The PDK used here is IHP SG13G2 with a modified .lib file: the timing, capacitance and power values were changed, while the .lef, .gds and wire RC files are unchanged. All results below are for the modified .lib, and differ from what the original PDK gives.

**src/rtl/game_ctrl.sv**
```systemverilog
// Game controller: start/collision/hit-stop state machine with frame
// stepping, lives and saturating score. Outputs are registered and change
// on the clock edge that ends a frame_start or start_pe cycle.
//
// Handshake note: there is no valid/ready handshake in this block. start_pe
// and frame_start are single-cycle event strobes. Each one is acted on in
// the cycle it is high and is never held or queued.
module game_ctrl #(
    parameter int HITSTOP_FRAMES = 30,
    parameter int SCORE_DIV      = 6,
    parameter int START_LIVES    = 3,
    parameter int SCORE_MAX      = 999
) (
    input  logic       clk,
    input  logic       reset,
    input  logic       vsync,
    input  logic       video_on,
    input  logic       goose_px,
    input  logic       bean_px,
    input  logic       start_btn,
    output logic [1:0] state,
    output logic       frame_step,
    output logic       obj_clear,
    output logic       hit_flag,
    output logic [1:0] lives,
    output logic [9:0] score
);
    localparam logic [1:0] S_IDLE    = 2'd0;
    localparam logic [1:0] S_RUN     = 2'd1;
    localparam logic [1:0] S_HITSTOP = 2'd2;
    localparam logic [1:0] S_OVER    = 2'd3;

    localparam int HW = $clog2(HITSTOP_FRAMES + 1);
    localparam int DW = $clog2(SCORE_DIV + 1);

    logic          start_s1, start_s2, start_s3;
    logic          vsync_q;
    logic          start_pe, frame_start, coll_now, coll_seen;
    logic [HW-1:0] hs_cnt;
    logic [DW-1:0] div_cnt;
    logic [1:0]    state_next;

    assign start_pe    = start_s2 & ~start_s3;
    assign frame_start = vsync_q & ~vsync;
    assign coll_now    = (state == S_RUN) & video_on & goose_px & bean_px;

    // Next-state decision; lives==1 in RUN means the coming decrement ends the game.
    always_comb begin
        state_next = state;
        case (state)
            S_IDLE, S_OVER: if (start_pe) state_next = S_RUN;
            S_RUN:          if (frame_start && coll_seen)
                                state_next = (lives == 2'd1) ? S_OVER : S_HITSTOP;
            S_HITSTOP:      if (frame_start && hs_cnt == '0) state_next = S_RUN;
            default:        state_next = S_IDLE;
        endcase
    end

    // Input synchronizers, edge-detect registers and all game state.
    always_ff @(posedge clk or negedge reset) begin
        if (!reset) begin
            start_s1   <= 1'b0;
            start_s2   <= 1'b0;
            start_s3   <= 1'b0;
            vsync_q    <= 1'b1;
            state      <= S_IDLE;
            frame_step <= 1'b0;
            obj_clear  <= 1'b0;
            hit_flag   <= 1'b0;
            lives      <= 2'(START_LIVES);
            score      <= '0;
            hs_cnt     <= '0;
            div_cnt    <= '0;
            coll_seen  <= 1'b0;
        end else begin
            start_s1   <= start_btn;
            start_s2   <= start_s1;
            start_s3   <= start_s2;
            vsync_q    <= vsync;
            state      <= state_next;
            hit_flag   <= (state_next == S_HITSTOP);
            frame_step <= 1'b0;
            obj_clear  <= 1'b0;

            // A frame_start closes the current frame, so a collision seen in
            // that same cycle is carried into the next frame.
            if (state_next != state)
                coll_seen <= 1'b0;
            else if (frame_start)
                coll_seen <= coll_now;
            else if (coll_now)
                coll_seen <= 1'b1;

            case (state)
                S_IDLE, S_OVER: begin
                    if (start_pe) begin
                        lives     <= 2'(START_LIVES);
                        score     <= '0;
                        div_cnt   <= '0;
                        hs_cnt    <= '0;
                        obj_clear <= 1'b1;
                    end
                end
                S_RUN: begin
                    if (frame_start) begin
                        if (coll_seen) begin
                            lives  <= lives - 2'd1;
                            hs_cnt <= HW'(HITSTOP_FRAMES - 1);
                        end else begin
                            frame_step <= 1'b1;
                            if (div_cnt == DW'(SCORE_DIV - 1)) begin
                                div_cnt <= '0;
                                if (score != 10'(SCORE_MAX))
                                    score <= score + 10'd1;
                            end else begin
                                div_cnt <= div_cnt + DW'(1);
                            end
                        end
                    end
                end
                S_HITSTOP: begin
                    if (frame_start) begin
                        if (hs_cnt == '0)
                            obj_clear <= 1'b1;
                        else
                            hs_cnt <= hs_cnt - HW'(1);
                    end
                end
                default: ;
            endcase
        end
    end
endmodule

```
**config.mk**
```make
export PLATFORM = ihp-sg13g2
export DESIGN_NAME = game_ctrl
export DESIGN_NICKNAME = d
export VERILOG_FILES = /design/src/rtl/game_ctrl.sv
export SDC_FILE = /design/constraint.sdc
export NUM_CORES = 1
export LEC_CHECK = 0
export ABC_CLOCK_PERIOD_IN_PS = 1300
export BUFFER_PORTS_ARGS = -buffer_cell sg13g2_buf_2
export CELL_PAD_IN_SITES_DETAIL_PLACEMENT = 1
export CELL_PAD_IN_SITES_GLOBAL_PLACEMENT = 1
export CORE_AREA = 30 30 108 111
export CTS_BUF_LIST = sg13g2_buf_4
export DETAILED_ROUTE_END_ITERATION = 10
export DIE_AREA = 0 0 138 141
export GPL_TIMING_DRIVEN = 0
export HOLD_SLACK_MARGIN = 0.05
export LIB_FILES = /design/modified/sg13g2_stdcell_typ_1p20V_25C.lib
export PLACE_DENSITY = 0.81
export REMOVE_ABC_BUFFERS = 1
export SLEW_MARGIN = 20
export SYNTH_ARGS = -nofsm -noshare
export SYNTH_HDL_FRONTEND = slang
export SYNTH_SLANG_ARGS = --single-unit
```
**constraint.sdc**
```tcl
create_clock -name clk -period 1.3 [get_ports clk]
set_input_delay 0.195 -clock clk [delete_from_list [all_inputs] [get_ports clk]]
set_output_delay 0.195 -clock clk [all_outputs]
set_load 0.01 [all_outputs]
```
**ihp-sg13g2_excerpts/config.mk**
```make
# Excerpt of ihp-sg13g2/config.mk
# A value set with ?= is a default, which the design's own settings replace.
export DONT_USE_CELLS += \
sg13g2_lgcp_1 \
sg13g2_sighold \
sg13g2_slgcp_1 \
sg13g2_dfrbp_2
export IO_PLACER_V ?= Metal2
export IO_PLACER_H ?= Metal3
export MIN_ROUTING_LAYER    ?= Metal2
export MAX_ROUTING_LAYER    ?= Metal5
```
**ihp-sg13g2_excerpts/tech.lef**
```lef
# Excerpt of ihp-sg13g2/lef/sg13g2_tech.lef
LAYER Metal1
  TYPE ROUTING ;
  DIRECTION HORIZONTAL ;
  PITCH 0.42 ;
  WIDTH 0.16 ;
END Metal1
LAYER Metal2
  TYPE ROUTING ;
  DIRECTION VERTICAL ;
  PITCH 0.48 ;
  WIDTH 0.20 ;
END Metal2
LAYER Metal3
  TYPE ROUTING ;
  DIRECTION HORIZONTAL ;
  PITCH 0.42 ;
  WIDTH 0.20 ;
END Metal3
LAYER Metal4
  TYPE ROUTING ;
  DIRECTION VERTICAL ;
  PITCH 0.48 ;
  WIDTH 0.20 ;
END Metal4
LAYER Metal5
  TYPE ROUTING ;
  DIRECTION HORIZONTAL ;
  PITCH 0.42 ;
  WIDTH 0.20 ;
END Metal5
# Excerpt of ihp-sg13g2/lef/sg13g2_stdcell.lef
SITE CoreSite
  CLASS CORE ;
  SIZE 0.48 BY 3.78 ;
END CoreSite
```
**ihp-sg13g2_excerpts/setRC.tcl**
```tcl
# Excerpt of ihp-sg13g2/setRC.tcl
# kohm/um and pF/um, for estimates until the routed wires are extracted.
set_layer_rc -layer Metal2 -resistance 2.53519E-03 -capacitance 1.69121E-04
set_layer_rc -layer Metal3 -resistance 1.54329E-03 -capacitance 1.82832E-04
set_layer_rc -layer Metal4 -resistance 6.31424E-04 -capacitance 1.66454E-04
set_layer_rc -layer Metal5 -resistance 6.84051E-04 -capacitance 8.57431E-05
set_wire_rc -signal -resistance 2.07259E-03 -capacitance 1.73072E-04
set_wire_rc -clock -resistance 2.48603E-03 -capacitance 1.44812E-04
```
**ihp-sg13g2_excerpts/modified/cells.lib**
```liberty
/* modified .lib: these are not the original PDK's values */
/* Excerpt of the modified library that the flow read. Cells: for some kinds of gate, the type with
   the most instances after synthesis of the first run. Some cells of the worst setup path after
   synthesis of the first run are included. Some of that path's arcs have their delay table, with
   only the index points near the path's slews and loads. Of an arc's conditions, only those that
   set its delay on the path are kept. Further tables are examples, with their first few index
   points only. Other cells, attributes and tables are omitted. */
/* /design/modified/sg13g2_stdcell_typ_1p20V_25C.lib (modified) */
library (sg13g2_stdcell_typ_1p20V_25C) {
  delay_model : table_lookup;
  capacitive_load_unit (1,pf);
  leakage_power_unit : "1pW";
  time_unit : "1ns";
  voltage_unit : "1V";
  nom_voltage : 1.2;
  power_lut_template (POWER_7x7ds1) {
    variable_1 : input_transition_time;
    variable_2 : total_output_net_capacitance;
  }
  lu_table_template (TIMING_DELAY_7x7ds1) {
    variable_1 : input_net_transition;
    variable_2 : total_output_net_capacitance;
  }
  power_lut_template (passive_POWER_7x1ds1) {
    variable_1 : input_transition_time;
  }
  cell (sg13g2_a21oi_1) {
    area : 9.072;
    cell_leakage_power : 89.2921;
    pin (Y) {
      direction : "output";
      function : "!((A1*A2)+B1)";
      max_capacitance : 0.3;
    }
    pin (A1) {
      direction : "input";
      capacitance : 0.00355643;
      rise_capacitance : 0.00352339;
      fall_capacitance : 0.00358947;
    }
    pin (A2) {
      direction : "input";
      capacitance : 0.0035984;
      rise_capacitance : 0.00365307;
      fall_capacitance : 0.00354373;
    }
    pin (B1) {
      direction : "input";
      capacitance : 0.00339638;
      rise_capacitance : 0.00347958;
      fall_capacitance : 0.00331319;
    }
  }
  cell (sg13g2_a221oi_1) {
    area : 14.5152;
    pin (Y) {
      direction : "output";
      function : "!((A1*A2)+(B1*B2)+C1)";
      max_capacitance : 0.3;
      timing () {
        related_pin : "A1";
        timing_sense : negative_unate;
        timing_type : combinational;
        when : "(A2 * B1 * !B2 * !C1)";
        cell_rise (TIMING_DELAY_7x7ds1) {
          index_1 ("0.174, 0.3294");
          index_2 ("0.001, 0.0234");
          values ( \
            "0.109916, 0.256135", \
            "0.129972, 0.285386" \
          );
        }
      }
    }
    pin (A1) {
      direction : "input";
      capacitance : 0.00350053;
      rise_capacitance : 0.00347067;
      fall_capacitance : 0.00353038;
    }
    pin (A2) {
      direction : "input";
      capacitance : 0.00354291;
      rise_capacitance : 0.0035999;
      fall_capacitance : 0.00348594;
    }
    pin (B1) {
      direction : "input";
      capacitance : 0.00345095;
      rise_capacitance : 0.00344113;
      fall_capacitance : 0.00346076;
    }
    pin (B2) {
      direction : "input";
      capacitance : 0.0035643;
      rise_capacitance : 0.00364059;
      fall_capacitance : 0.00348801;
    }
    pin (C1) {
      direction : "input";
      capacitance : 0.00336996;
      rise_capacitance : 0.00346138;
      fall_capacitance : 0.00327855;
    }
  }
  cell (sg13g2_and2_1) {
    area : 9.072;
    cell_leakage_power : 126.601;
    pin (X) {
      direction : "output";
      function : "(A*B)";
      max_capacitance : 0.3;
      timing () {
        related_pin : "A";
        timing_sense : positive_unate;
        timing_type : combinational;
        cell_rise (TIMING_DELAY_7x7ds1) {
          index_1 ("0.0186, 0.0966");
          index_2 ("0.001, 0.0234");
          values ( \
            "0.0424304, 0.0864525", \
            "0.0630318, 0.107677" \
          );
        }
      }
    }
    pin (A) {
      direction : "input";
      capacitance : 0.00294937;
      rise_capacitance : 0.00295147;
      fall_capacitance : 0.00294726;
    }
    pin (B) {
      direction : "input";
      capacitance : 0.0029419;
      rise_capacitance : 0.00300382;
      fall_capacitance : 0.00287998;
    }
  }
  cell (sg13g2_buf_1) {
    area : 7.2576;
    cell_leakage_power : 50.7458;
    pin (X) {
      direction : "output";
      function : "A";
      max_capacitance : 0.3;
      timing () {
        related_pin : "A";
        timing_sense : positive_unate;
        timing_type : combinational;
        cell_rise (TIMING_DELAY_7x7ds1) {
          index_1 ("0.0186, 0.0966, 0.174");
          index_2 ("0.001, 0.0234");
          values ( \
            "0.0318086, 0.0738016", \
            "0.0531036, 0.0955059", \
            "0.0664243, 0.109299" \
          );
        }
      }
    }
    pin (A) {
      direction : "input";
      capacitance : 0.00242183;
      rise_capacitance : 0.00245322;
      fall_capacitance : 0.00239043;
    }
  }
  cell (sg13g2_dfrbpq_1) {
    area : 48.9888;
    cell_leakage_power : 449.254;
    pin (Q) {
      direction : "output";
      function : "IQ";
      max_capacitance : 0.3;
      timing () {
        related_pin : "CLK";
        timing_sense : non_unate;
        timing_type : rising_edge;
        cell_rise (TIMING_DELAY_7x7ds1) {
          index_1 ("0.0186, 0.0966");
          index_2 ("0.039, 0.0648, 0.108");
          values ( \
            "0.166869, 0.212147, 0.287459", \
            "0.190974, 0.236027, 0.311388" \
          );
        }
      }
    }
    pin (CLK) {
      direction : "input";
      capacitance : 0.00337901;
      rise_capacitance : 0.00362261;
      fall_capacitance : 0.00309481;
      internal_power () {
        rise_power (passive_POWER_7x1ds1) {
          index_1 ("0.0186, 0.0966, 0.174");
          values ( \
            "0.0127038, 0.0122596, 0.0122899" \
          );
        }
      }
    }
    pin (D) {
      direction : "input";
      capacitance : 0.00173194;
      rise_capacitance : 0.00171963;
      fall_capacitance : 0.00174426;
    }
    pin (RESET_B) {
      direction : "input";
      capacitance : 0.00620573;
      rise_capacitance : 0.00621784;
      fall_capacitance : 0.00619562;
    }
    ff (IQ,IQN) {
      clear : "RESET_B'";
      clocked_on : "CLK";
      next_state : "D";
    }
  }
  cell (sg13g2_inv_1) {
    area : 5.4432;
    cell_leakage_power : 28.3514;
    pin (Y) {
      direction : "output";
      function : "!(A)";
      max_capacitance : 0.3;
      timing () {
        related_pin : "A";
        timing_sense : negative_unate;
        timing_type : combinational;
        cell_rise (TIMING_DELAY_7x7ds1) {
          index_1 ("0.0186, 0.0966, 0.174");
          index_2 ("0.001, 0.0234");
          values ( \
            "0.0178913, 0.0738603", \
            "0.0346551, 0.11082", \
            "0.0430296, 0.140096" \
          );
        }
      }
    }
    pin (A) {
      direction : "input";
      capacitance : 0.00375636;
      rise_capacitance : 0.00382415;
      fall_capacitance : 0.00368858;
    }
  }
  cell (sg13g2_mux2_1) {
    area : 18.144;
    cell_leakage_power : 128.096;
    pin (X) {
      direction : "output";
      function : "(!S*A0)+(S*A1)";
      max_capacitance : 0.3;
      timing () {
        related_pin : "S";
        timing_sense : negative_unate;
        timing_type : combinational;
        when : "(A0 * !A1)";
        cell_rise (TIMING_DELAY_7x7ds1) {
          index_1 ("0.0186, 0.0966, 0.174");
          index_2 ("0.001, 0.0234");
          values ( \
            "0.0936052, 0.149691", \
            "0.120579, 0.176749", \
            "0.137354, 0.193503" \
          );
        }
      }
    }
    pin (A0) {
      direction : "input";
      capacitance : 0.00261372;
      rise_capacitance : 0.00265363;
      fall_capacitance : 0.0025738;
    }
    pin (A1) {
      direction : "input";
      capacitance : 0.00271153;
      rise_capacitance : 0.00275129;
      fall_capacitance : 0.00267178;
    }
    pin (S) {
      direction : "input";
      capacitance : 0.00474729;
      rise_capacitance : 0.00479079;
      fall_capacitance : 0.00470379;
    }
  }
  cell (sg13g2_nand2b_1) {
    area : 9.072;
    pin (Y) {
      direction : "output";
      function : "!(!A_N*B)";
      max_capacitance : 0.3;
      timing () {
        related_pin : "A_N";
        timing_sense : positive_unate;
        timing_type : combinational;
        cell_rise (TIMING_DELAY_7x7ds1) {
          index_1 ("0.0966, 0.174");
          index_2 ("0.001, 0.0234");
          values ( \
            "0.0794602, 0.140881", \
            "0.0990218, 0.161004" \
          );
        }
      }
    }
    pin (A_N) {
      direction : "input";
      capacitance : 0.00284757;
      rise_capacitance : 0.00288557;
      fall_capacitance : 0.00280957;
    }
    pin (B) {
      direction : "input";
      capacitance : 0.00384222;
      rise_capacitance : 0.00399251;
      fall_capacitance : 0.00369194;
    }
  }
  cell (sg13g2_nand3_1) {
    area : 9.072;
    cell_leakage_power : 46.2079;
    pin (Y) {
      direction : "output";
      function : "!(A*B*C)";
      max_capacitance : 0.3;
      timing () {
        related_pin : "C";
        timing_sense : negative_unate;
        timing_type : combinational;
        cell_fall (TIMING_DELAY_7x7ds1) {
          index_1 ("0.0966, 0.174, 0.3294");
          index_2 ("0.001, 0.0234");
          values ( \
            "0.0770904, 0.2081", \
            "0.0928968, 0.23267", \
            "0.114622, 0.274749" \
          );
        }
      }
      internal_power () {
        related_pin : "C";
        rise_power (POWER_7x7ds1) {
          index_1 ("0.0186, 0.0966, 0.174");
          index_2 ("0.001, 0.0234, 0.039");
          values ( \
            "0.00239822, 0.00241038, 0.00236998", \
            "0.00218173, 0.00230158, 0.00229566", \
            "0.00224279, 0.00224406, 0.00227648" \
          );
        }
      }
    }
    pin (A) {
      direction : "input";
      capacitance : 0.00365731;
      rise_capacitance : 0.00370299;
      fall_capacitance : 0.00361163;
    }
    pin (B) {
      direction : "input";
      capacitance : 0.00382205;
      rise_capacitance : 0.00395594;
      fall_capacitance : 0.00368817;
    }
    pin (C) {
      direction : "input";
      capacitance : 0.00378355;
      rise_capacitance : 0.00393732;
      fall_capacitance : 0.00362977;
    }
  }
  cell (sg13g2_nand3b_1) {
    area : 12.7008;
    pin (Y) {
      direction : "output";
      function : "!(!A_N*B*C)";
      max_capacitance : 0.3;
      timing () {
        related_pin : "C";
        timing_sense : negative_unate;
        timing_type : combinational;
        cell_fall (TIMING_DELAY_7x7ds1) {
          index_1 ("0.0186, 0.0966");
          index_2 ("0.0234, 0.039, 0.0648");
          values ( \
            "0.182569, 0.269259, 0.412627", \
            "0.211064, 0.298219, 0.441783" \
          );
        }
      }
    }
    pin (A_N) {
      direction : "input";
      capacitance : 0.00282265;
      rise_capacitance : 0.0028607;
      fall_capacitance : 0.00278459;
    }
    pin (B) {
      direction : "input";
      capacitance : 0.00377582;
      rise_capacitance : 0.00391006;
      fall_capacitance : 0.00364157;
    }
    pin (C) {
      direction : "input";
      capacitance : 0.0037971;
      rise_capacitance : 0.00395116;
      fall_capacitance : 0.00364303;
    }
  }
  cell (sg13g2_nor2_1) {
    area : 7.2576;
    cell_leakage_power : 43.9495;
    pin (Y) {
      direction : "output";
      function : "!(A+B)";
      max_capacitance : 0.3;
      timing () {
        related_pin : "A";
        timing_sense : negative_unate;
        timing_type : combinational;
        cell_rise (TIMING_DELAY_7x7ds1) {
          index_1 ("0.0186, 0.0966");
          index_2 ("0.001, 0.0234");
          values ( \
            "0.0234908, 0.0968335", \
            "0.0367419, 0.114262" \
          );
        }
      }
    }
    pin (A) {
      direction : "input";
      capacitance : 0.00374004;
      rise_capacitance : 0.00370498;
      fall_capacitance : 0.00377509;
    }
    pin (B) {
      direction : "input";
      capacitance : 0.00359044;
      rise_capacitance : 0.00368111;
      fall_capacitance : 0.00349977;
    }
  }
  cell (sg13g2_o21ai_1) {
    area : 9.072;
    cell_leakage_power : 62.0536;
    pin (Y) {
      direction : "output";
      function : "!((A1+A2)*B1)";
      max_capacitance : 0.3;
      timing () {
        related_pin : "A1";
        timing_sense : negative_unate;
        timing_type : combinational;
        cell_rise (TIMING_DELAY_7x7ds1) {
          index_1 ("0.0186, 0.0966");
          index_2 ("0.001, 0.0234, 0.039");
          values ( \
            "0.0421101, 0.140885, 0.20852", \
            "0.0600694, 0.1613, 0.229113" \
          );
        }
      }
      internal_power () {
        related_pin : "B1";
        rise_power (POWER_7x7ds1) {
          index_1 ("0.0186, 0.0966");
          index_2 ("0.001, 0.0234");
          values ( \
            "0.0012946, 0.00168719", \
            "0.00117737, 0.00150676" \
          );
        }
      }
    }
    pin (A1) {
      direction : "input";
      capacitance : 0.00310183;
      rise_capacitance : 0.00318705;
      fall_capacitance : 0.00301661;
    }
    pin (A2) {
      direction : "input";
      capacitance : 0.00307335;
      rise_capacitance : 0.00324534;
      fall_capacitance : 0.00290137;
    }
    pin (B1) {
      direction : "input";
      capacitance : 0.00295286;
      rise_capacitance : 0.00303565;
      fall_capacitance : 0.00287007;
    }
  }
  cell (sg13g2_or2_1) {
    area : 9.072;
    cell_leakage_power : 71.2349;
    pin (X) {
      direction : "output";
      function : "(A+B)";
      max_capacitance : 0.3;
      timing () {
        related_pin : "A";
        timing_sense : positive_unate;
        timing_type : combinational;
        cell_rise (TIMING_DELAY_7x7ds1) {
          index_1 ("0.0186, 0.0966");
          index_2 ("0.001, 0.0234, 0.039");
          values ( \
            "0.0293107, 0.0636173, 0.0862025", \
            "0.0486358, 0.0832146, 0.105827" \
          );
        }
      }
    }
    pin (A) {
      direction : "input";
      capacitance : 0.00227125;
      rise_capacitance : 0.00226256;
      fall_capacitance : 0.00227993;
    }
    pin (B) {
      direction : "input";
      capacitance : 0.00211335;
      rise_capacitance : 0.00216104;
      fall_capacitance : 0.00206565;
    }
  }
  cell (sg13g2_xor2_1) {
    area : 14.5152;
    cell_leakage_power : 86.864;
    pin (X) {
      direction : "output";
      function : "(A^B)";
      max_capacitance : 0.3;
      timing () {
        related_pin : "A";
        timing_sense : non_unate;
        timing_type : combinational;
        cell_rise (TIMING_DELAY_7x7ds1) {
          index_1 ("0.0186, 0.0966");
          index_2 ("0.001, 0.0234");
          values ( \
            "0.0534408, 0.173507", \
            "0.079479, 0.203628" \
          );
        }
      }
    }
    pin (A) {
      direction : "input";
      capacitance : 0.00557291;
      rise_capacitance : 0.00563924;
      fall_capacitance : 0.00550657;
    }
    pin (B) {
      direction : "input";
      capacitance : 0.00498154;
      rise_capacitance : 0.00506027;
      fall_capacitance : 0.00490282;
    }
  }
}
```
(results with the modified .lib)
# After elaboration in Yosys (flattened, before gate mapping)
# Index checks and enable logic that the tools add are counted.
[word_totals]
mem_bits_ro = 0
output_inout_bits = 17
in_bits = 7
elab_cells = 87
n_memories = 0
latchBits = 0
reg_bits = 30
ram_bits = 0
[classes]
shifts = 0
reduce_logical = 11
n_mul = 0
n_eq_ne = 16
addsub = 4
div = 0
n_lt_le_gt_ge = 0
bitwise_logic = 7
muxes = 36
[op_table]
columns = ["op", "count"]
rows = [
  ["two-way mux 10 bit", 5],
  ["two-way mux 5 bit", 5],
  ["case mux 10 bit (2 select lines)", 1],
  ["case mux 5 bit (3 select lines)", 1],
  ["two-way mux 2 bit", 6],
  ["two-way mux 3 bit", 4],
  ["!= test 2 bit (second input constant)", 6],
  ["adder 10 x 1 -> 10 bit (second input constant)", 1],
  ["two-way mux 1 bit", 10],
  ["!= test 10 bit (second input constant)", 1],
  ["AND reduction 4 bit", 2],
  ["== test 2 bit (second input constant)", 3],
  ["case mux 2 bit (3 select lines)", 1],
  ["case mux 3 bit (2 select lines)", 1],
  ["AND reduction 6 bit", 1],
  ["bitwise AND 1 bit", 5],
  ["logical NOT 5 bit", 1],
  ["AND reduction 5 bit", 1],
  ["subtractor 5 x 1 -> 5 bit (second input constant)", 1],
  ["== test 2 x 1 -> 1 bit (second input constant)", 2],
  ["!= test 2 x 1 -> 1 bit (second input constant)", 2],
  ["case mux 2 bit (2 select lines)", 1],
  ["adder 3 x 1 -> 3 bit (second input constant)", 1],
  ["== test 3 bit (second input constant)", 1],
  ["other kinds (9)", 11],
]

# Depth between registers and ports, before layout
# Gate-level depths: netlist of the first run.
[logic_depth]
ltp_word = 7
mapped_depth = 8
depth_no_buf = 6

# Worst setup path before layout of the first run
# No wires, ideal clock.
[synth_timing]
kind = "reg2reg"
start = "reg state[0]"
end = "reg score[2]"
path_buffers = 0
path_stages_with_launch = 6
arrival_time_ps = 948
synth_period_minus_slack_ps = 1021
t_required_ps = 1227
path_slack_ps = 279
setup_time_ps = 73
cell_sequence = "dfrbpq_1 -> nand2b_1 -> nand3b_1 -> a221oi_1 -> nand3_1 -> mux2_1"
[synth_via]
elab_chain_cells = 4
word_cells_on_any_way = 12
classes_between = "eq/ne (7); mux (1); reduce/logical (4)"
[synth_rtl]
columns = ["item", "line", "rtl"]
rows = [
  ["from (decl)", "21", "output logic [1:0] state,"],
  ["from (signal assigned)", "80", "state <= state_next;"],
  ["== test 2 bit or logical NOT 2 bit (tied branches)", "94", "case (state)"],
  ["OR reduction 2 bit", "94", ""],
  ["!= test 2 bit (no line) or nonzero test 2 bit (tied branches)", "-", ""],
  ["AND reduction 6 bit (no line)", "-", ""],
  ["to (signal assigned)", "114", "score <= score + 10'd1;"],
  ["to (decl)", "26", "output logic [9:0] score"],
]
# Parallel ways exist; a longest one is shown, timed or not.
# A chain may end at the register's enable or synchronous reset.

# Worst setup path after layout of the first run
# Same ends and word-level chain as after synthesis.

# The excerpt's cells in the synthesized netlist of the first run
[synth_cell_usage]
columns = ["cell_type", "count", "total_area_um2"]
rows = [
  ["dfrbpq_1", 30, 1469.7],
  ["nand3_1", 15, 136.1],
  ["o21ai_1", 14, 127.0],
  ["nor2_1", 14, 101.6],
  ["inv_1", 11, 59.9],
  ["a21oi_1", 10, 90.7],
  ["nand2b_1", 6, 54.4],
  ["nand3b_1", 5, 63.5],
  ["and2_1", 5, 45.4],
  ["mux2_1", 4, 72.6],
  ["a221oi_1", 3, 43.5],
  ["xor2_1", 3, 43.5],
  ["or2_1", 2, 18.1],
  ["buf_1", 2, 14.5],
  ["types not in the excerpt (9)", 31, 335.7],
  ["all cells", 155, 2676.2],
]

# Slew, load and delay along the worst setup path after synthesis of the first run
# No wires, ideal clock.
[synth_path_start]
kind = "reg2reg"
launch_clk_at_ns = 0.0000
[synth_path_arcs]
columns = ["cell_type", "pins", "edge_in_out", "input_transition_ns", "fanout", "load_pF", "cell_delay_ns"]
rows = [
  ["dfrbpq_1", "CLK to Q", "rise to rise", 0.0000, 9, 0.0413, 0.1651],
  ["nand2b_1", "A_N to Y", "rise to rise", 0.1101, 5, 0.0182, 0.1302],
  ["nand3b_1", "C to Y", "rise to fall", 0.0810, 7, 0.0238, 0.2075],
  ["a221oi_1", "A1 to Y", "fall to rise", 0.2030, 4, 0.0160, 0.2129],
  ["nand3_1", "C to Y", "rise to fall", 0.1891, 1, 0.0047, 0.1184],
  ["mux2_1", "S to X", "fall to rise", 0.0714, 1, 0.0017, 0.1137],
]
[synth_path_end]
arrival_time_ns = 0.9478
t_required_ns = 1.2268
path_slack_ns = 0.2789

(results with the modified .lib)
==> results of run 1 <==
==> metal layers <==
metal | vias to the layer above | routed length, um | global-route usage (%)
Metal1 | 649 | - | -
Metal5 | - | 1 | 0
Metal4 | 2 | 93 | 0
Metal3 | 24 | 2282 | 5.960
Metal2 | 549 | 3226 | 10.89
==> cells by family (layout without fill, tap and decap cells) <==
logic type / count (synthesis) / count (layout) / synth area share (%)
simple gates: 71 / 71 / 24.47
compound gates: 33 / 33 / 12.61
flops: 30 / 30 / 54.92
buf+inv: 14 / 55 / 3.661
mux: 4 / 4 / 2.712
xor+xnor: 3 / 3 / 1.627
==> metrics by stage <==
| stage | hold WS [ns] | TNS [ns] | std cells | util [%] |
|---|---|---|---|---|
| 3_3_place_gp | 0.1174 | 0 | 175 | 46.12 |
| 3_5_place_dp | 0.1236 | -0.1062 | 182 | 46.94 |
| 2_1_floorplan | 0.1151 | 0 | 152 | - |
| 5_1_grt | 0.1000 | 0 | 196 | 49.62 |
| 6_report | 0.1168 | 0 | 196 | 49.62 |
| 4_1_cts | 0.1099 | 0 | 196 | 49.62 |
==> worst paths after layout <==
| path | start | to | depth (start not counted) |
|---|---|---|---|
| max in group asynchronous | reset | state[1]$_DFF_PN0_ | 3 |
| setup reg to reg | state[0]$_DFF_PN0_ | score[2]$_DFFE_PN0P_ | 6 |
| min in group asynchronous | reset | score[8]$_DFFE_PN0P_ | 2 |
| hold reg to reg | start_s1$_DFF_PN0_ | start_s2$_DFF_PN0_ | 0 |
| hold / removal | start_btn | start_s1$_DFF_PN0_ | 1 |
| setup / recovery | state[0]$_DFF_PN0_ | score[2]$_DFFE_PN0P_ | 6 |
==> where the power goes <==
part           internal [mW]  switching [mW]
registers               1.85           0.161
clock network          0.294           0.248
logic                  0.326           0.452
total                   2.47           0.861
==> cell usage after synthesis <==
library cell  instances  area (um^2)
a21o_1                6        76.20
a21oi_1              10        90.72
a221oi_1              3        43.55
and2_1                5        45.36
and4_1                2        29.03
buf_1                 2        14.52
buf_8                 1        23.59
dfrbpq_1             30         1470
inv_1                11        59.88
mux2_1                4        72.58
nand2_1               6        43.55
nand2b_1              6        54.43
nand2b_2              2        29.03
nand3_1              15        136.1
nand3b_1              5        63.50
nand4_1               2        21.77
nor2_1               14        101.6
nor2b_1               4        36.29
nor3_1                6        54.43
nor4_1                2        21.77
o21ai_1              14        127.0
or2_1                 2        18.14
xor2_1                3        43.55
==> flip-flops by register name, summed over array words and instances, names as in the netlist <==
signal / cells
score: 10
hs_cnt: 5
div_cnt: 3
lives: 2
state: 2
coll_seen: 1
frame_step: 1
hit_flag: 1
obj_clear: 1
start_s1: 1
start_s2: 1
start_s3: 1
vsync_q: 1
==> cell type report <==
cell class              instances  area, um^2  share of cell area (%)
clock buffers                   9       130.6                   4.265
repair buffers                 33       283.0                   9.242
clock inverters                 2       10.89                  0.3554
multi-input cells             111        1109                   36.20
inverters                      11       59.88                   1.955
flip-flops and latches         30        1470                   47.99
==> impl_results.md, run 1 <==
* Area after DPL at 0.002898 mm^2
* Power, Total at 3.335 mW
* WP buf/inv at 1
* Core area at 0.006173 mm^2
* Initial antenna violation count at 0
* Root Driver: buf_4
* Synth Register Bits at 30
* Final Hold Fails at 0
* Share of layout cells above drive strength 1 at 17.86%
* Post-Syn Instances at 155
* CTS sink count at 30
* Initial Utilization at 43.36%
* Required @ worst endpoint at 1.36 ns
* Commonest non-fill, non-tap cell in the layout: dfrbpq_1
* Min Clock Period, post-route at 1.144 ns
* GRT Total Usage at 4.057%
* Post-CTS sizing at 0
* Slowest-stage cell, CP: a221oi_1
* Vias in the first global route at 1269
* Postcts setup bufs at 3
* # IOs at 24
* Final setup fails at 0
* Final WS setup at 0.1558 ns
* Unrepaired setup endpoints after global routing: false
* Routed WL per cell at 28.60 um
* Final worst-path cycle share at 88.02%
* CTS clk-pin slew, worst paths at 0.02 ns
* Via density at 6.245
* # rows at 21
* Synth Area per Inst at 17.27 um^2
* 1st-iter DRT viols at 75
* Synth-to-layout area growth at 14.44%
* Aggregate global routing overflow at 0
* Worst EP arrival at 1.21 ns
* First-pass GRT wire length at 8625 um
* Max VDD drop at 6.075 mV
* Critical path, cell by cell: buf_1, nor2b_1, nand3b_1, a221oi_1, nand3_1, mux2_1
* Drt total wl at 5605 um
* Largest stage delay, worst path at 0.27 ns
* Pre-Repair DR Iteration Count at 4
* TritonCTS Buffers at 9
* Largest net degree at the start of global routing at 9
* Final #Nets at 203
* Max_cap viols at 0
* Post-route cell area at 0.003063 mm^2
* Critical Path End Type: flop
* Outcome: complete, no violations
* Max Fanout on Critical Path at 8
* Yosys warns at 1
* Final ANT Viol Nets at 0
* Placement Setup Slack at -0.04457 ns
* Via count at 1224
* Synth cell types at 23
* Routability cong. at 0.4806
* Dpl hpwl at 4410 um
* Pwr Density at 1089 mW/mm^2
* Worst-Margin Slew at 0.2703 ns
* Residual DRC at 0
* Filler cells at 430
* Hold Buf Count CTS at 0
* Rel. slew slack at 89.22%
* Die height at 141 um
* Mapped cell area at 0.002676 mm^2
* HP Class: primary input to flop
* H-tree Lvls at 3
* FF-to-FF setup slack at 0.16 ns
* Kind of critical path: flop to flop
* Port bufs at 23
* Clock Latency Late Sink at 0.13 ns
* Most frequent cells in the layout: dfrbpq_1 (30), buf_2 (24), nand3_1 (15), nor2_1 (14), o21ai_1 (14)
* CP startpoint kind: flop
* Max-fanout violation count at 0
* Final slew viol count at 0
* Pleak at 103.3 nW
* Clock Path Buffers at 2
* Die X at 138 um
* Worst Skew at 0.001663 ns
* Max Freq at 874.0 MHz
* CTS tree: built
* Die area at 0.01946 mm^2
* Delay-heaviest family, CP: simple AND/OR/NAND/NOR gates
* Antenna diode instance count at 0
* Seq/Total Area, Yosys at 54.92%
* Tap Cells at 0
Power figures use the tool's default switching activity.
==> run 2: changes to the inputs <==
--- a/config.mk
+++ b/config.mk
@@ -9,14 +9,14 @@
 export BUFFER_PORTS_ARGS = -buffer_cell sg13g2_buf_2
 export CELL_PAD_IN_SITES_DETAIL_PLACEMENT = 1
 export CELL_PAD_IN_SITES_GLOBAL_PLACEMENT = 1
-export CORE_AREA = 30 30 108 111
+export CORE_AREA = 30 30 109 112
 export CTS_BUF_LIST = sg13g2_buf_4
 export DETAILED_ROUTE_END_ITERATION = 10
-export DIE_AREA = 0 0 138 141
+export DIE_AREA = 0 0 139 142
 export GPL_TIMING_DRIVEN = 0
 export HOLD_SLACK_MARGIN = 0.05
 export LIB_FILES = /design/modified/sg13g2_stdcell_typ_1p20V_25C.lib
-export PLACE_DENSITY = 0.81
+export PLACE_DENSITY = 0.79
 export REMOVE_ABC_BUFFERS = 1
 export SLEW_MARGIN = 20
 export SYNTH_ARGS = -nofsm -noshare
(results with the modified .lib)
==> run 2 against run 1 <==
Compared with the run above:
- critical path type unchanged
- wire length is 3.5% lower
- power about the same
- maximum frequency up 0.68%
- critical endpoint unchanged
==> impl_results.md, run 2 (synthesized netlist as in run 1, its figures left out) <==
* GR peak layer: Metal2
* Worst-Margin Slew at 0.2950 ns
* H-tree Lvls at 3
* Worst Skew at 0.004702 ns
* Residual DRC at 0
* Hold endpoint: start_s1$_DFF_PN0_
* Metal4 usage at 0.04676%
* R2R depth at 7
* Top Registers: score: 10 flops, hs_cnt: 5 flops, div_cnt: 3 flops
* Metal2 usage at 10.19%
* Switching pwr at 0.8554 mW
* Most frequent cells in the layout: dfrbpq_1 (30), buf_2 (25), nand3_1 (15), nor2_1 (14), o21ai_1 (14)
* HP Class: primary input to flop
* Antenna diode instance count at 0
* Rel. slew slack at 88.24%
* Largest Register: score
* Die area at 0.01974 mm^2
* Via density at 6.409
* Core area at 0.006249 mm^2
* Placement Setup Slack at -0.002720 ns
* Final Hold Fails at 0
* CP startpoint kind: flop
* Max_cap viols at 0
* Sw Ratio at 25.62%
* Comb pwr share at 23.6%
* Routability cong. at 0.5172
* Initial antenna violation count at 0
* Port bufs at 23
* Clock Latency Late Sink at 0.14 ns
* Internal Power at 2.483 mW
* Initial Utilization at 42.83%
* Final ANT Viol Nets at 0
* FF-to-FF setup slack at 0.16 ns
* Pwr Density at 1084 mW/mm^2
* Routed WL per cell at 27.31 um
* # rows at 21
* Unrepaired setup endpoints after global routing: false
* Synth-to-layout area growth at 15.05%
* Hold Path Cell Cnt at 1
* Min Clock Period, post-route at 1.136 ns
* Hold Crit Start: start_btn
* Final non-filler cell total at 198
* Final WS setup at 0.1635 ns
* Pleak at 108.1 nW
* First-pass GRT wire length at 8496 um
* Final setup fails at 0
* Metal3 GRT Util at 5.798%
* Final slew viol count at 0
* Kind of critical path: flop to flop
* Required @ worst endpoint at 1.36 ns
* Placed Instances at 183
* Max Freq at 879.9 MHz
* CTS tree: built
* Worst EP arrival at 1.20 ns
* Final worst-path cycle share at 87.42%
* Filler cells at 420
* Reg-to-reg endpoint: score[2]$_DFFE_PN0P_
* TritonCTS Buffers at 9
* Aggregate global routing overflow at 0
* Vias in the first global route at 1370
* Pre-Repair DR Iteration Count at 4
* Largest net degree at the start of global routing at 9
* Clk pwr share at 16.2%
* Drt total wl at 5407 um
* Dpl hpwl at 4207 um
* TNS Setup at 0 ns
* GRT Total Usage at 3.870%
* Max Fanout on Critical Path at 8
* Reg2reg start: state[0]$_DFF_PN0_
* Finished Core Util at 49.27%
* Commonest non-fill, non-tap cell in the layout: dfrbpq_1
* Die height at 142 um
* Max-fanout violation count at 0
* CTS clk-pin slew, worst paths at 0.03 ns
* Via count at 1269
* CTS sink count at 30
* Outcome: complete, no violations
* Clock Path Buffers at 2
* Tap Cells at 0
* # IOs at 24
* Die X at 139 um
* Hold Buf Count CTS at 0
* Max reg flops at 10
* Reg power frac at 60.2%
* Critical Path End Type: flop
* 1st-iter DRT viols at 85
* Max VDD drop at 9.517 mV
* Share of layout cells above drive strength 1 at 18.18%
* Root Driver: buf_4
* Final #Nets at 205
[run 2: layout make-up]
class	count	area (um^2)	share of cell area, %
Sequential cell	30	1470	47.73
Multi-Input combinational cell	111	1109	36.00
Timing Repair Buffer	35	299.4	9.723
Clock buffer	9	130.6	4.243
Inverter	11	59.88	1.945
Clock inverter	2	10.89	0.3536
[run 2: how the worst max path moves through the flow]
stage | startpoint | to | slack (ns) | depth (start not counted)
after detailed placement | state[0]$_DFF_PN0_ | score[2]$_DFFE_PN0P_ | -0.003 | 6
after floorplan | state[0]$_DFF_PN0_ | score[2]$_DFFE_PN0P_ | 0.25 | 5
after global routing | state[0]$_DFF_PN0_ | score[2]$_DFFE_PN0P_ | 0.09 | 7
final | state[0]$_DFF_PN0_ | score[2]$_DFFE_PN0P_ | 0.16 | 7
after CTS | state[0]$_DFF_PN0_ | score[2]$_DFFE_PN0P_ | 0.17 | 7
after global placement | state[0]$_DFF_PN0_ | score[2]$_DFFE_PN0P_ | 0.11 | 5
[run 2: layer usage]
layer,up-vias,wire length [um]
Metal1,655,-
Metal4,0,80
Metal2,591,2999
Metal5,-,0
Metal3,23,2327
[run 2: worst max-delay path, cell delays in order (launching register included)]
cell and delay [ns]:
dfrbpq_1 0.11, buf_1 0.11, nor2b_1 0.16, nand3b_1 0.11
buf_2 0.07, a221oi_1 0.23, nand3_1 0.14, mux2_1 0.13
[run 2: metrics by stage]
| step | cell area, um^2 | hold slack, ns | power [mW] |
|---|---|---|---|
| after global placement | 2847 | 0.1172 | 2.721 |
| after floorplan | 2638 | 0.1151 | 2.477 |
| after global routing | 3079 | 0.1052 | 3.487 |
| after CTS | 3079 | 0.1144 | 3.359 |
| final | 3079 | 0.1184 | 3.338 |
| after detailed placement | 2905 | 0.1224 | 2.796 |
[run 2: repair_timing]
item / CTS / global route
endpoints found under the hold margin: 0 / 0
endpoints found under the setup margin: 1 / 0
setup buffers: 4 / 0
resized for setup: 0 / 0
[run 2: power groups by stage]
stage	sequential [mW]	clock, mW	combinational (mW)
floorplan	2.03	0	0.445
global placement	2.04	0	0.681
detailed placement	2.02	0	0.775
CTS	2.01	0.550	0.797
global route	2.04	0.581	0.869
finish	2.01	0.540	0.788
==> run 3: changes to the inputs <==
--- a/config.mk
+++ b/config.mk
@@ -17,6 +17,7 @@
 export HOLD_SLACK_MARGIN = 0.05
 export LIB_FILES = /design/modified/sg13g2_stdcell_typ_1p20V_25C.lib
 export PLACE_DENSITY = 0.79
+export RECOVER_POWER = 50
 export REMOVE_ABC_BUFFERS = 1
 export SLEW_MARGIN = 20
 export SYNTH_ARGS = -nofsm -noshare
(results with the modified .lib)
==> run 3 against run 2 <==
Compared with the run above:
- power down 0.53%
- largest cell class unchanged
- cell count unchanged
- clock skew about the same
- clock-buffer cell count unchanged
- sequential share of layout area up 0.37 points
- critical path depth unchanged
- setup slack better by 0.0021 ns
- core utilization down 0.38 points
- via count up 0.16%
==> impl_results.md, run 3 (synthesized netlist as in run 1, its figures left out) <==
* R2R depth at 7
* Metal3 GRT Util at 5.798%
* Max reg flops at 10
* GR peak layer: Metal2
* Metal4 usage at 0.04676%
* Max VDD drop at 6.322 mV
* Final worst-path cycle share at 87.25%
* Largest net degree at the start of global routing at 9
* First-pass GRT wire length at 8496 um
* Critical path, cell by cell: buf_1, nor2b_1, nand3b_1, buf_2, a221oi_1, nand3_1, mux2_1
* Reg2reg start: state[0]$_DFF_PN0_
* Aggregate global routing overflow at 0
* Finished Core Util at 48.90%
* CP startpoint kind: flop
* Final ANT Viol Nets at 0
* Final non-filler cell total at 198
* Final Hold Fails at 0
* Hold Path Cell Cnt at 1
* Largest Register: score
* Unrepaired setup endpoints after global routing: false
* Routability cong. at 0.5172
* Port bufs at 23
* Max Freq at 881.6 MHz
* Outcome: complete, no violations
* # rows at 21
* Slowest-stage cell, CP: a221oi_1
* Final #Nets at 205
* Clock Path Buffers at 2
* Pre-Repair DR Iteration Count at 4
* Post-CTS sizing at 0
* CTS clk-pin slew, worst paths at 0.03 ns
* Pleak at 108.4 nW
* Most frequent cells in the layout: dfrbpq_1 (30), buf_1 (23), nand3_1 (15), nor2_1 (14), o21ai_1 (14)
* Die height at 142 um
* Clock Latency Late Sink at 0.13 ns
* Share of layout cells above drive strength 1 at 11.62%
* Rel. slew slack at 88.13%
* Kind of critical path: flop to flop
* Max_cap viols at 0
* Pwr Density at 1087 mW/mm^2
* FF-to-FF setup slack at 0.17 ns
* Routed WL per cell at 27.36 um
* Max-fanout violation count at 0
* GRT Total Usage at 3.870%
* CTS tree: built
* Max Fanout on Critical Path at 8
* Initial antenna violation count at 0
* Commonest non-fill, non-tap cell in the layout: dfrbpq_1
* Via count at 1271
* Synth-to-layout area growth at 14.17%
* Filler cells at 422
* # IOs at 24
* Largest stage delay, worst path at 0.23 ns
* Hold endpoint: start_s1$_DFF_PN0_
* WP buf/inv at 2
* H-tree Lvls at 3
* Tap Cells at 0
* Min Clock Period, post-route at 1.134 ns
* Die area at 0.01974 mm^2
* Core area at 0.006249 mm^2
* Hold Crit Start: start_btn
* Delay-heaviest family, CP: simple AND/OR/NAND/NOR gates
* Top Registers: score: 10 flops, hs_cnt: 5 flops, div_cnt: 3 flops
* Worst Skew at 0.004719 ns
* Worst-Margin Slew at 0.2976 ns
* Worst EP arrival at 1.19 ns
* Die X at 139 um
* CTS sink count at 30
* Vias in the first global route at 1370
* Metal2 usage at 10.19%
* Residual DRC at 0
* Antenna diode instance count at 0
* Via density at 6.419
* Placed Instances at 183
* Initial Utilization at 42.83%
* Drt total wl at 5418 um
* Dpl hpwl at 4207 um
* Hold_ws at 0.1194 ns
* Required @ worst endpoint at 1.36 ns
* Power, Total at 3.321 mW
* TNS Setup at 0 ns
* TritonCTS Buffers at 9
* HP Class: primary input to flop
* Critical Path End Type: flop
* 1st-iter DRT viols at 103
* Final slew viol count at 0
* Root Driver: buf_4
* Reg-to-reg endpoint: score[2]$_DFFE_PN0P_
* Final setup fails at 0
run 3: worst max-delay path by stage:
stage	start	endpoint	slack, ns	cells after the start
after floorplan	state[0]$_DFF_PN0_	score[2]$_DFFE_PN0P_	0.25	5
after global placement	state[0]$_DFF_PN0_	score[2]$_DFFE_PN0P_	0.11	5
after detailed placement	state[0]$_DFF_PN0_	score[2]$_DFFE_PN0P_	-0.003	6
after CTS	state[0]$_DFF_PN0_	score[2]$_DFFE_PN0P_	0.17	7
after global routing	state[0]$_DFF_PN0_	score[2]$_DFFE_PN0P_	0.09	7
final	state[0]$_DFF_PN0_	score[2]$_DFFE_PN0P_	0.17	7
run 3: final cells by class:
| cell class | instances | area (um^2) | area share, % |
|---|---|---|---|
| Clock inverter | 2 | 10.89 | 0.3563 |
| Inverter | 11 | 59.88 | 1.960 |
| Clock buffer | 9 | 130.6 | 4.276 |
| Multi-Input combinational cell | 111 | 1109 | 36.28 |
| Sequential cell | 30 | 1470 | 48.10 |
| Timing Repair Buffer | 35 | 275.8 | 9.026 |
run 3: per-stage QoR:
stage          instance area [um^2]  worst slack (ns)
3_3_place_gp                   2847            0.1075
3_5_place_dp                   2905         -0.002720
4_1_cts                        3079            0.1734
2_1_floorplan                  2638            0.2548
5_1_grt                        3055           0.09000
6_report                       3055            0.1657
run 3: report_power, final:
group / internal [mW] / switching (mW)
registers: 1.85 / 0.156
clock network: 0.294 / 0.244
logic: 0.319 / 0.453
run 3: routing by layer:
layer / routed length, um / up-vias
Metal2: 2991 / 591
Metal4: 98 / 0
Metal5: 0 / -
Metal1: - / 654
Metal3: 2327 / 26
run 3: timing repair:
item | 4_1_cts | 5_1_grt
endpoints found under the setup margin | 1 | 0
hold buffers | 0 | 0
setup buffers | 4 | 0
